==> config.mk <==
export PLATFORM = asap7
export DESIGN_NAME = hv_pwm_intb_encode
export DESIGN_NICKNAME = d
export VERILOG_FILES = /design/src/rtl/hv_pwm_intb_encode.sv
export SDC_FILE = /design/constraint.sdc
export NUM_CORES = 1
export LEC_CHECK = 0
export CAP_MARGIN = 20
export CORE_MARGIN = 1
export CORE_UTILIZATION = 60
export CORNER = WC
export DETAILED_ROUTE_END_ITERATION = 10
export DONT_BUFFER_PORTS = 1
export GPL_TIMING_DRIVEN = 0
export PLACE_DENSITY = 0.78
export SYNTH_ARGS = -nofsm -noshare
export SYNTH_HDL_FRONTEND = slang
export SYNTH_SLANG_ARGS = --single-unit
==> constraint.sdc <==
# times in ps, capacitances in fF
create_clock -name i_clk -period 514 [get_ports i_clk]
set_input_delay 0 -clock i_clk [delete_from_list [all_inputs] [get_ports i_clk]]
set_output_delay 0 -clock i_clk [all_outputs]
set_load 5 [all_outputs]
==> src/rtl/hv_pwm_intb_encode.sv <==
// PWM INTB encoder: sends set (1 low pulse) or clr (3 low pulses) frames.
// Ports: i_clk, i_rst (sync, active-high), i_en, i_intb_set_req,
//   i_intb_clr_req -> o_hv_pwm_intb_n (registered line), o_busy,
//   o_frame_done (last GAP cycle), o_tx_intb_n (level of last frame).
module hv_pwm_intb_encode #(
  parameter int PLS_LO_CYC = 6,
  parameter int PLS_HI_CYC = 6,
  parameter int GAP_CYC    = 16
) (
  input  logic i_clk,
  input  logic i_rst,
  input  logic i_en,
  input  logic i_intb_set_req,
  input  logic i_intb_clr_req,
  output logic o_hv_pwm_intb_n,
  output logic o_busy,
  output logic o_frame_done,
  output logic o_tx_intb_n
);

  localparam int MAXLH = (PLS_LO_CYC > PLS_HI_CYC) ? PLS_LO_CYC : PLS_HI_CYC;
  localparam int MAXC  = (MAXLH > GAP_CYC) ? MAXLH : GAP_CYC;
  localparam int CW    = $clog2(MAXC + 1);

  typedef enum logic [1:0] {
    IDLE,
    PLS_LO,
    PLS_HI,
    GAP
  } state_t;

  state_t      state, state_n;
  logic [CW-1:0] cnt, cnt_n;
  logic [1:0]  pls, pls_n;
  logic        code_set, code_set_n;
  logic        set_pend, set_pend_n;
  logic        clr_pend, clr_pend_n;
  logic        tx, tx_n;
  logic        line;
  logic        pick_set;
  logic        last_lo, last_hi, last_gap;

  assign last_lo  = (cnt == CW'(PLS_LO_CYC - 1));
  assign last_hi  = (cnt == CW'(PLS_HI_CYC - 1));
  assign last_gap = (cnt == CW'(GAP_CYC - 1));
  assign pick_set = set_pend | i_intb_set_req;

  always_comb begin
    state_n    = state;
    cnt_n      = cnt;
    pls_n      = pls;
    code_set_n = code_set;
    tx_n       = tx;
    set_pend_n = set_pend;
    clr_pend_n = clr_pend;
    // Latest request wins; set wins a same-cycle tie.
    if (i_intb_set_req) begin
      set_pend_n = 1'b1;
      clr_pend_n = 1'b0;
    end else if (i_intb_clr_req) begin
      clr_pend_n = 1'b1;
      set_pend_n = 1'b0;
    end
    unique case (state)
      IDLE: begin
        if (i_en && (set_pend | clr_pend |
                     i_intb_set_req | i_intb_clr_req)) begin
          state_n    = PLS_LO;
          cnt_n      = '0;
          code_set_n = pick_set;
          pls_n      = pick_set ? 2'd1 : 2'd3;
          if (pick_set) set_pend_n = 1'b0;
          else          clr_pend_n = 1'b0;
        end
      end
      PLS_LO: begin
        if (last_lo) begin
          cnt_n = '0;
          if (pls > 2'd1) begin
            pls_n   = pls - 2'd1;
            state_n = PLS_HI;
          end else begin
            pls_n   = 2'd0;
            state_n = GAP;
          end
        end else begin
          cnt_n = cnt + 1'b1;
        end
      end
      PLS_HI: begin
        if (last_hi) begin
          cnt_n   = '0;
          state_n = PLS_LO;
        end else begin
          cnt_n = cnt + 1'b1;
        end
      end
      GAP: begin
        if (last_gap) begin
          cnt_n   = '0;
          state_n = IDLE;
          tx_n    = ~code_set;
        end else begin
          cnt_n = cnt + 1'b1;
        end
      end
      default: state_n = IDLE;
    endcase
  end

  always_ff @(posedge i_clk) begin
    if (i_rst) begin
      state    <= IDLE;
      cnt      <= '0;
      pls      <= 2'd0;
      code_set <= 1'b0;
      set_pend <= 1'b0;
      clr_pend <= 1'b0;
      tx       <= 1'b1;
      line     <= 1'b1;
    end else begin
      state    <= state_n;
      cnt      <= cnt_n;
      pls      <= pls_n;
      code_set <= code_set_n;
      set_pend <= set_pend_n;
      clr_pend <= clr_pend_n;
      tx       <= tx_n;
      // Line is registered from the next state so it tracks PLS_LO exactly.
      line     <= (state_n != PLS_LO);
    end
  end

  assign o_hv_pwm_intb_n = line;
  assign o_busy          = (state != IDLE);
  assign o_frame_done    = (state == GAP) && last_gap;
  assign o_tx_intb_n     = tx;

endmodule
==> reports/metrics.cfg, run 1 <==
[setup_path]
worst_setup_path_end_kind = flip-flop
rrSetupSlack_ps = 90
worstPathRequired_ps = 562
reg2reg_depth = 6
critPathKind = flip-flop to flip-flop
cp.arrival_ps = 473
reg2reg_from = set_pend
critPathMaxFanout = 8
cp-start-kind = flip-flop
worst_r2r_endpoint = cnt[2]

[yosys]
synth_top_cell_by_area = DFFHQNx1
synth-seq-cells = 14
synth_top_area_share_pct = 34.5
synth_nets = 102
synthArstFlopShare_pct = 0
synth.most_common_cell = INVx1
synth_flop_cell = DFFHQNx1
ys_top_cells_by_count = INVx1, DFFHQNx1, AO21x1, OA21x2, OR3x1
postSynthCellCount = 97
synth_area_leaders = DFFHQNx1, INVx1, OA21x2
yosysWarnings = 1
synthesis.area_um2 = 11.8
ys_types = 26
ys_seq_area_share_pct = 34.5
synth_area_per_cell_um2 = 0.122

[timing]
hold_violations = 0
worst_slack_ps = 89.7
fin_hold_ws_ps = 3.24
slew_headroom_pct = 67.3
fin_setup_tns_ps = 0
fin_crit_ps = 424
fin_worst_skew_ps = 5.09
tightest_slew_ps = 104
max_freq_mhz = 2360
finalSetupViolCount = 0
slew_viol_final = 0
fin_crit_sh_pct = 82.6
grt_setup_unrepaired = no

[place]
post-place-ws_ps = 97.7
portBuffers = 0
hpwl_um = 127
dp_cells = 129
postPlaceCellArea_um2 = 12.8
gp_congestion = 0.470

[min_path]
worstHoldStart = i_intb_set_req
min_path_type = input pin to flip-flop
holdPathStages = 3
hold_end = code_set

[clocking]
clockBufferDepth = 2
path_clk_slew_ps = 40
h-tree-depth = 1
post-cts-setup-buffers = 0
cts_made_buffers = 3
cts_resized = 0
cts_tree = built
insertion_delay_ps = 64
root_buffer = BUFx2
cts_hold_buf = 10
cts.sinks = 14

[die]
rows = 16
die_h_um = 6.44
ioPinCount = 9
fp.dieW_um = 6.44
start_util_pct = 62.7
core_um2 = 18.9
fp.dieArea_um2 = 41.5

[drt]
routed_wl_um = 185
route.detailed.wl_per_inst_um = 1.29
viasPerCell = 5.98
antenna_left = 0
top_layer = M5
vias = 855
drtPass1Iterations = 2
dr_wl_m3_um = 84
drc_errors = 0
wl_m2_um = 76
m4WireLength_um = 19
drt_iter0_drc = 12

[grt]
grt_remaining_overflow = 0
grt_pass1_wl_um = 346
grt_start_max_net_pins = 11
grt_usage_pct = 6.38
grt_pass1_vias = 829

[layout]
design_area_um2 = 13.8
antenna_cells = 0
final_util_pct = 73.2
syn_to_final_growth_pct = 16.9
fill_cells = 102
final_layout_size_suffix_gt1_share_pct = 40.5
final_cells = 143
fin_nets = 117

[run_status]
outcome = completed

[pwr]
seq_power_share_pct = 51.4
pwr-share-comb_pct = 18.8
switching_power_mw = 0.0143
p_int_mw = 0.0388
p_leak_nw = 167
swShare_pct = 26.9
ir_worst_vdd_mv = 1.79
powerDensity_nw_per_um2 = 3850
power_mw = 0.0533
clkPwrFrac_pct = 29.8

[flow_run]
maxCapViolations = 0

## final cells by class
type / instances / area, um^2 / area share (%)
Inverter: 18 / 0.802 / 5.80
Buffer: 6 / 0.583 / 4.21
Timing Repair Buffer: 10 / 0.729 / 5.27
Sequential cell: 14 / 4.08 / 29.5
Tap cell: 32 / 0.933 / 6.74
Multi-Input combinational cell: 59 / 6.37 / 46.0
Clock buffer: 4 / 0.335 / 2.42
## worst max-delay path by stage
stage,start,endpoint,depth (start not counted)
finish,set_pend,cnt[2],6
floorplan,set_pend,cnt[1],6
CTS,cnt[0],o_frame_done,4
global placement,set_pend,cnt[2],6
detailed placement,set_pend,cnt[2],6
global route,set_pend,cnt[2],6
## state kept, by name, indices dropped and copies added, names as in the netlist
| name | flops |
|---|---|
| pls | 2 |
| cnt | 5 |
| code_set | 1 |
| set_pend | 1 |
| state | 2 |
| clr_pend | 1 |
| o_tx_intb_n | 1 |
| o_hv_pwm_intb_n | 1 |
## worst max-delay path, cell delays in order, from the launching register on
cell,delay [ps]
DFFHQNx1,97
INVx2,26
OR4x1,82
AOI21x1,64
OA31x2,71
OA211x2,44
BUFx6f,24
## cells in the final DEF, fill, tap and decap left out
cell type and count:
INVx1 17, NAND3x1 2, BUFx6f 2, NAND2x2 1, NOR2x1 2, INVx2 1
OR3x2 2, AOI21x1 5, OA211x2 3, OA21x2 6, BUFx4f 1, BUFx2 17
XNOR2x2 1, AO21x1 6, OAI21x1 2, AND3x1 4, AO32x1 2, OA31x2 1
OR4x2 1, OR4x1 4, AND5x2 1, NAND2x1 2, AND2x2 4, MAJx2 1
OR3x1 6, OR2x2 3, DFFHQNx1 14
## power by group through the flow
| stage | Clock (mW) | Sequential, mW | Combinational (mW) |
|---|---|---|---|
| 3_5_place_dp | 0 | 0.0284 | 0.00882 |
| 3_3_place_gp | 0 | 0.0284 | 0.00878 |
| 5_1_grt | 0.0170 | 0.0275 | 0.0105 |
| 4_1_cts | 0.0162 | 0.0274 | 0.00998 |
| 2_1_floorplan | 0 | 0.0283 | 0.00817 |
| 6_report | 0.0159 | 0.0274 | 0.0100 |
## cells by family after synthesis
| logic type | count (synthesis) | synth area share (%) |
|---|---|---|
| simple gates | 32 | 28.1 |
| compound gates | 25 | 23.3 |
| buf+inv | 24 | 11.7 |
| flops | 14 | 34.5 |
| xor+xnor | 1 | 1.35 |
| fa+ha+maj | 1 | 1.11 |
## metal layers
metal	vias up	GRT usage, %
M1	355	-
M2	443	14.4
M3	46	12.0
M6	0	0
M5	0	2.48
M7	-	0
M4	11	2.32
No activity file was read; power rests on OpenSTA's default activity.
==> run 2: changes to the inputs <==
==> constraint.sdc (replaced) <==
# times in ps, capacitances in fF
create_clock -name i_clk -period 400 [get_ports i_clk]
set_input_delay 0 -clock i_clk [delete_from_list [all_inputs] [get_ports i_clk]]
set_output_delay 0 -clock i_clk [all_outputs]
set_load 5 [all_outputs]
==> run 2 against run 1 <==
Compared with the run above:
- setup slack got worse by 81 ps
- highest routed layer unchanged
- combinational power rose by 40%
- hold slack improved by 0.24 ps
==> reports/metrics.cfg, run 2 (synthesis gave the netlist of run 1 again) <==
[run_status]
outcome = completed

[drt]
drt_iter0_drc = 21
antenna_left = 0
drtPass1Iterations = 2
vias = 892
route.detailed.wl_per_inst_um = 1.32
drc_errors = 0
viasPerCell = 5.99
routed_wl_um = 196

[layout]
antenna_cells = 0
fin_nets = 123
final_common_cell = BUFx2
largest-register = cnt
final_cell_mix = BUFx2, INVx1, DFFHQNx1
largest_registers = cnt (5), pls (2), state (2)
design_area_um2 = 14.3
syn_to_final_growth_pct = 20.7
final_layout_size_suffix_gt1_share_pct = 44.4
largest_reg_flops = 5

[setup_path]
worst_setup_path_end_kind = output port
critPathKind = flip-flop to output port
cp.arrival_ps = 391
worstPathRequired_ps = 400
critical_path.slowest_cell = DFFHQNx1
cp-start-kind = flip-flop
path_cells = OR3x2 -> OR3x1 -> OR3x1 -> INVx2
critPathMaxFanout = 4
max_stage_delay_ps = 103
reg2reg_depth = 7
crit_top_cell = OR3x1

[timing]
max_freq_mhz = 2550
slew_viol_final = 0
tightest_slew_ps = 89.9
slew_headroom_pct = 71.9
finalSetupViolCount = 0
fin_crit_ps = 391
fin_setup_tns_ps = 0
hold_violations = 0
grt_setup_unrepaired = yes
fin_worst_skew_ps = 4.86
fin_crit_sh_pct = 97.9

[clocking]
cts_tree = built
cts_made_buffers = 3
clockBufferDepth = 2
path_clk_slew_ps = 41
h-tree-depth = 1
cts.sinks = 14
root_buffer = BUFx2
insertion_delay_ps = 64

[pwr]
ir_worst_vdd_mv = 2.29
swShare_pct = 26.8
switching_power_mw = 0.0186
powerDensity_nw_per_um2 = 4850
p_leak_nw = 176
p_int_mw = 0.0506
pwr-share-comb_pct = 20.2
power_mw = 0.0693
clkPwrFrac_pct = 29.3
seq_power_share_pct = 50.5

[grt]
grt_pass1_vias = 854
grt_usage_pct = 6.43
grt_pass1_wl_um = 348
grt_start_max_net_pins = 11
grt_remaining_overflow = 0

[die]
core_um2 = 18.9
start_util_pct = 62.7
rows = 16
ioPinCount = 9
die_h_um = 6.44
fp.dieArea_um2 = 41.5
fp.dieW_um = 6.44

[min_path]
holdPathStages = 3
min_path_type = input pin to flip-flop

[place]
portBuffers = 0
postPlaceCellArea_um2 = 12.8
hpwl_um = 127
gp_congestion = 0.470

[flow_run]
maxCapViolations = 0

==> run 2: cell types whose count changed in the layout (fill, tap and decap cells not counted) <==
cell   delta
BUFx2     +6
INVx1     -1
INVx2     +1
==> run 2: through the flow <==
step	instances	util (%)	setup WS, ps	hold slack (ps)
final	149	75.6	8.57	3.48
after global placement	129	67.6	-15.1	15.8
after CTS	146	74.5	-8.94	1.39
after detailed placement	129	67.6	-16.3	16.2
after floorplan	97	-	9.14	13.7
after global routing	149	75.6	-4.17	0.889
==> run 2: critical path, delay by kind of cell, from the launching register on <==
family        cells  cell delay (ps)
simple gates      3              188
flops             1              103
buf+inv           1               36
==> run 2: path summary, 6_finish.rpt <==
path	from	end	slack (ps)
max	cnt[1]	o_frame_done	9
min	i_intb_set_req	code_set	3
max reg2reg	set_pend	cnt[2]	13
min reg2reg	o_tx_intb_n	o_tx_intb_n	105
==> run 2: timing repair <==
action / 4_1_cts / 5_1_grt
setup endpoints to repair: 3 / 3
hold buffers: 10 / 0
resized for setup: 1 / 0
pin swaps: 1 / 3
hold endpoints to repair: 7 / 0
setup buffers: 3 / 3
==> run 2: cell type report <==
class	count	area, um^2
multi-input combinational	59	6.37
fill	98	4.61
sequential	14	4.08
timing repair buffer	16	1.17
tap	32	0.933
inverter	18	0.816
buffer	6	0.583
clock buffer	4	0.335
==> run 2: power groups by stage <==
| stage | logic [mW] | clock network [mW] | registers [mW] |
|---|---|---|---|
| global placement | 0.0112 | 0 | 0.0365 |
| global route | 0.0146 | 0.0218 | 0.0351 |
| finish | 0.0140 | 0.0203 | 0.0350 |
| floorplan | 0.0105 | 0 | 0.0364 |
| detailed placement | 0.0113 | 0 | 0.0365 |
| CTS | 0.0136 | 0.0208 | 0.0350 |
==> run 2: routing by layer <==
| metal | vias up | global-route usage [%] | routed length, um |
|---|---|---|---|
| M7 | - | 0 | 0 |
| M6 | 0 | 0 | 0 |
| M5 | 0 | 2.48 | 6 |
| M4 | 15 | 2.12 | 18 |
| M3 | 51 | 12.5 | 90 |
| M2 | 459 | 14.3 | 80 |
| M1 | 367 | - | - |
==> run 3: changes to the inputs <==
==> config.mk (replaced) <==
export PLATFORM = asap7
export DESIGN_NAME = hv_pwm_intb_encode
export DESIGN_NICKNAME = d
export VERILOG_FILES = /design/src/rtl/hv_pwm_intb_encode.sv
export SDC_FILE = /design/constraint.sdc
export NUM_CORES = 1
export LEC_CHECK = 0
export BUFFER_PORTS_ARGS = -buffer_cell BUFx2_ASAP7_75t_R
export CAP_MARGIN = 20
export CORE_MARGIN = 1
export CORE_UTILIZATION = 57
export CORNER = WC
export DETAILED_ROUTE_END_ITERATION = 10
export GPL_TIMING_DRIVEN = 0
export PLACE_DENSITY = 0.79
export SYNTH_ARGS = -nofsm -noshare
export SYNTH_HDL_FRONTEND = slang
export SYNTH_SLANG_ARGS = --single-unit
==> run 3 against run 2 <==
Compared with the run above:
- via count rose by 3.0%
- first-iteration DRC count fell by 9.5%
- setup slack improved by 2.5 ps
- final area rose by 1.6%
- total power rose by 1.1%
- clock skew barely moved
- count of clock-buffer cells in the layout did not move
- combinational power barely moved
- sequential power barely moved
- final cell count rose by 2.0%
- global-route usage barely moved
==> reports/metrics.cfg, run 3 (synthesis gave the netlist of run 1 again) <==
[timing]
fin_worst_skew_ps = 4.83
max_freq_mhz = 2570
fin_setup_tns_ps = 0
finalSetupViolCount = 0
slew_viol_final = 0
fin_crit_ps = 389
slew_headroom_pct = 72.1
tightest_slew_ps = 89.3
hold_violations = 0
fin_crit_sh_pct = 97.2

[die]
rows = 16
core_um2 = 19.4
fp.dieW_um = 6.56
fp.dieArea_um2 = 43.0
start_util_pct = 61.1
ioPinCount = 9
die_h_um = 6.56

[setup_path]
rrSetupSlack_ps = 15
reg2reg_depth = 7
worst_r2r_endpoint = cnt[2]
crit_top_cell = OR3x1
critical_path.slowest_cell = DFFHQNx1
reg2reg_from = cnt[0]
critPathKind = flip-flop to output port
worst_setup_path_end_kind = output port
worstPathRequired_ps = 400
path_cells = OR3x2 -> OR3x1 -> OR3x1 -> INVx1 -> BUFx3
critPathMaxFanout = 4
crit_start = cnt[0]
max_stage_delay_ps = 91
cp.arrival_ps = 389
endpoint = o_frame_done
cp-start-kind = flip-flop

[drt]
top_layer = M5
dr_wl_m3_um = 102
vias = 919
route.detailed.wl_per_inst_um = 1.35
viasPerCell = 6.05
wl_m2_um = 81
routed_wl_um = 205
m4WireLength_um = 16
antenna_left = 0
drt_iter0_drc = 19
drc_errors = 0
drtPass1Iterations = 2

[clocking]
cts.sinks = 14
h-tree-depth = 1
cts_made_buffers = 3
path_clk_slew_ps = 43
insertion_delay_ps = 64
root_buffer = BUFx2
clockBufferDepth = 2
cts_tree = built

[pwr]
power_mw = 0.0700
powerDensity_nw_per_um2 = 4820
ir_worst_vdd_mv = 1.62
p_leak_nw = 181

[min_path]
min_path_type = input pin to flip-flop

[layout]
largest-register = cnt
fin_nets = 126
final_cell_mix = BUFx2, INVx1, DFFHQNx1
largest_registers = cnt (5), pls (2), state (2)
syn_to_final_growth_pct = 22.7
final_layout_size_suffix_gt1_share_pct = 45.0
final_common_cell = BUFx2
antenna_cells = 0
largest_reg_flops = 5

[grt]
grt_remaining_overflow = 0
grt_pass1_vias = 897
grt_pass1_wl_um = 349
grt_start_max_net_pins = 11
grt_usage_pct = 6.45

[place]
hpwl_um = 147
gp_congestion = 0.496
portBuffers = 7

[flow_run]
maxCapViolations = 0

[run_status]
outcome = completed

==> run 3: how the worst min path moves through the flow <==
stage | endpoint | start | cells past startpoint
after floorplan | clr_pend | i_intb_set_req | 2
after global placement | pls[1] | i_rst | 2
after detailed placement | pls[1] | i_rst | 2
after CTS | o_tx_intb_n | i_rst | 3
after global routing | o_tx_intb_n | i_rst | 3
final | o_tx_intb_n | i_rst | 3
==> run 3: final cells by class <==
type	instances	area, um^2
fillers	104	4.84
multi-input cells	59	6.37
inverters	18	0.802
plain buffers	6	0.583
clock buffers	4	0.335
well taps	32	0.933
flip-flops and latches	14	4.08
repair buffers	19	1.41
==> run 3: critical path, delay by kind of cell (launching register included) <==
family / cells / cell delay (ps)
flip-flops: 1 / 91
buffers and inverters: 2 / 57
AND/OR/NAND/NOR: 3 / 176
==> run 3: layer usage <==
layer,GRT usage (%),vias to the layer above
M3,13.3,54
M5,2.43,0
M1,-,373
M6,0,0
M2,13.4,484
M4,2.18,8
M7,0,-
==> run 3: repair_timing <==
item                                    4_1_cts  5_1_grt
endpoints found under the hold margin         5        0
pin swaps                                     1        2
gates resized for setup                       1        0
hold buffers                                  6        0
setup buffers                                 4        2
endpoints found under the setup margin        3        1
==> run 3: where the power goes <==
part           switching [mW]  total (mW)  internal, mW
sequential           0.000799      0.0350        0.0341
clock                  0.0113      0.0209       0.00954
combinational         0.00716      0.0142       0.00687
==> run 3: stage by stage <==
stage	worst slack (ps)	util (%)	instances	area (um^2)	hold WS, ps
after global routing	-0.263	75.0	152	14.5	4.28
final	11.1	75.0	152	14.5	6.01
after global placement	-11.7	68.6	136	13.3	39.0
after detailed placement	-13.7	68.6	136	13.3	41.7
after CTS	-5.96	74.2	150	14.4	5.07
after floorplan	9.14	-	97	11.8	13.7
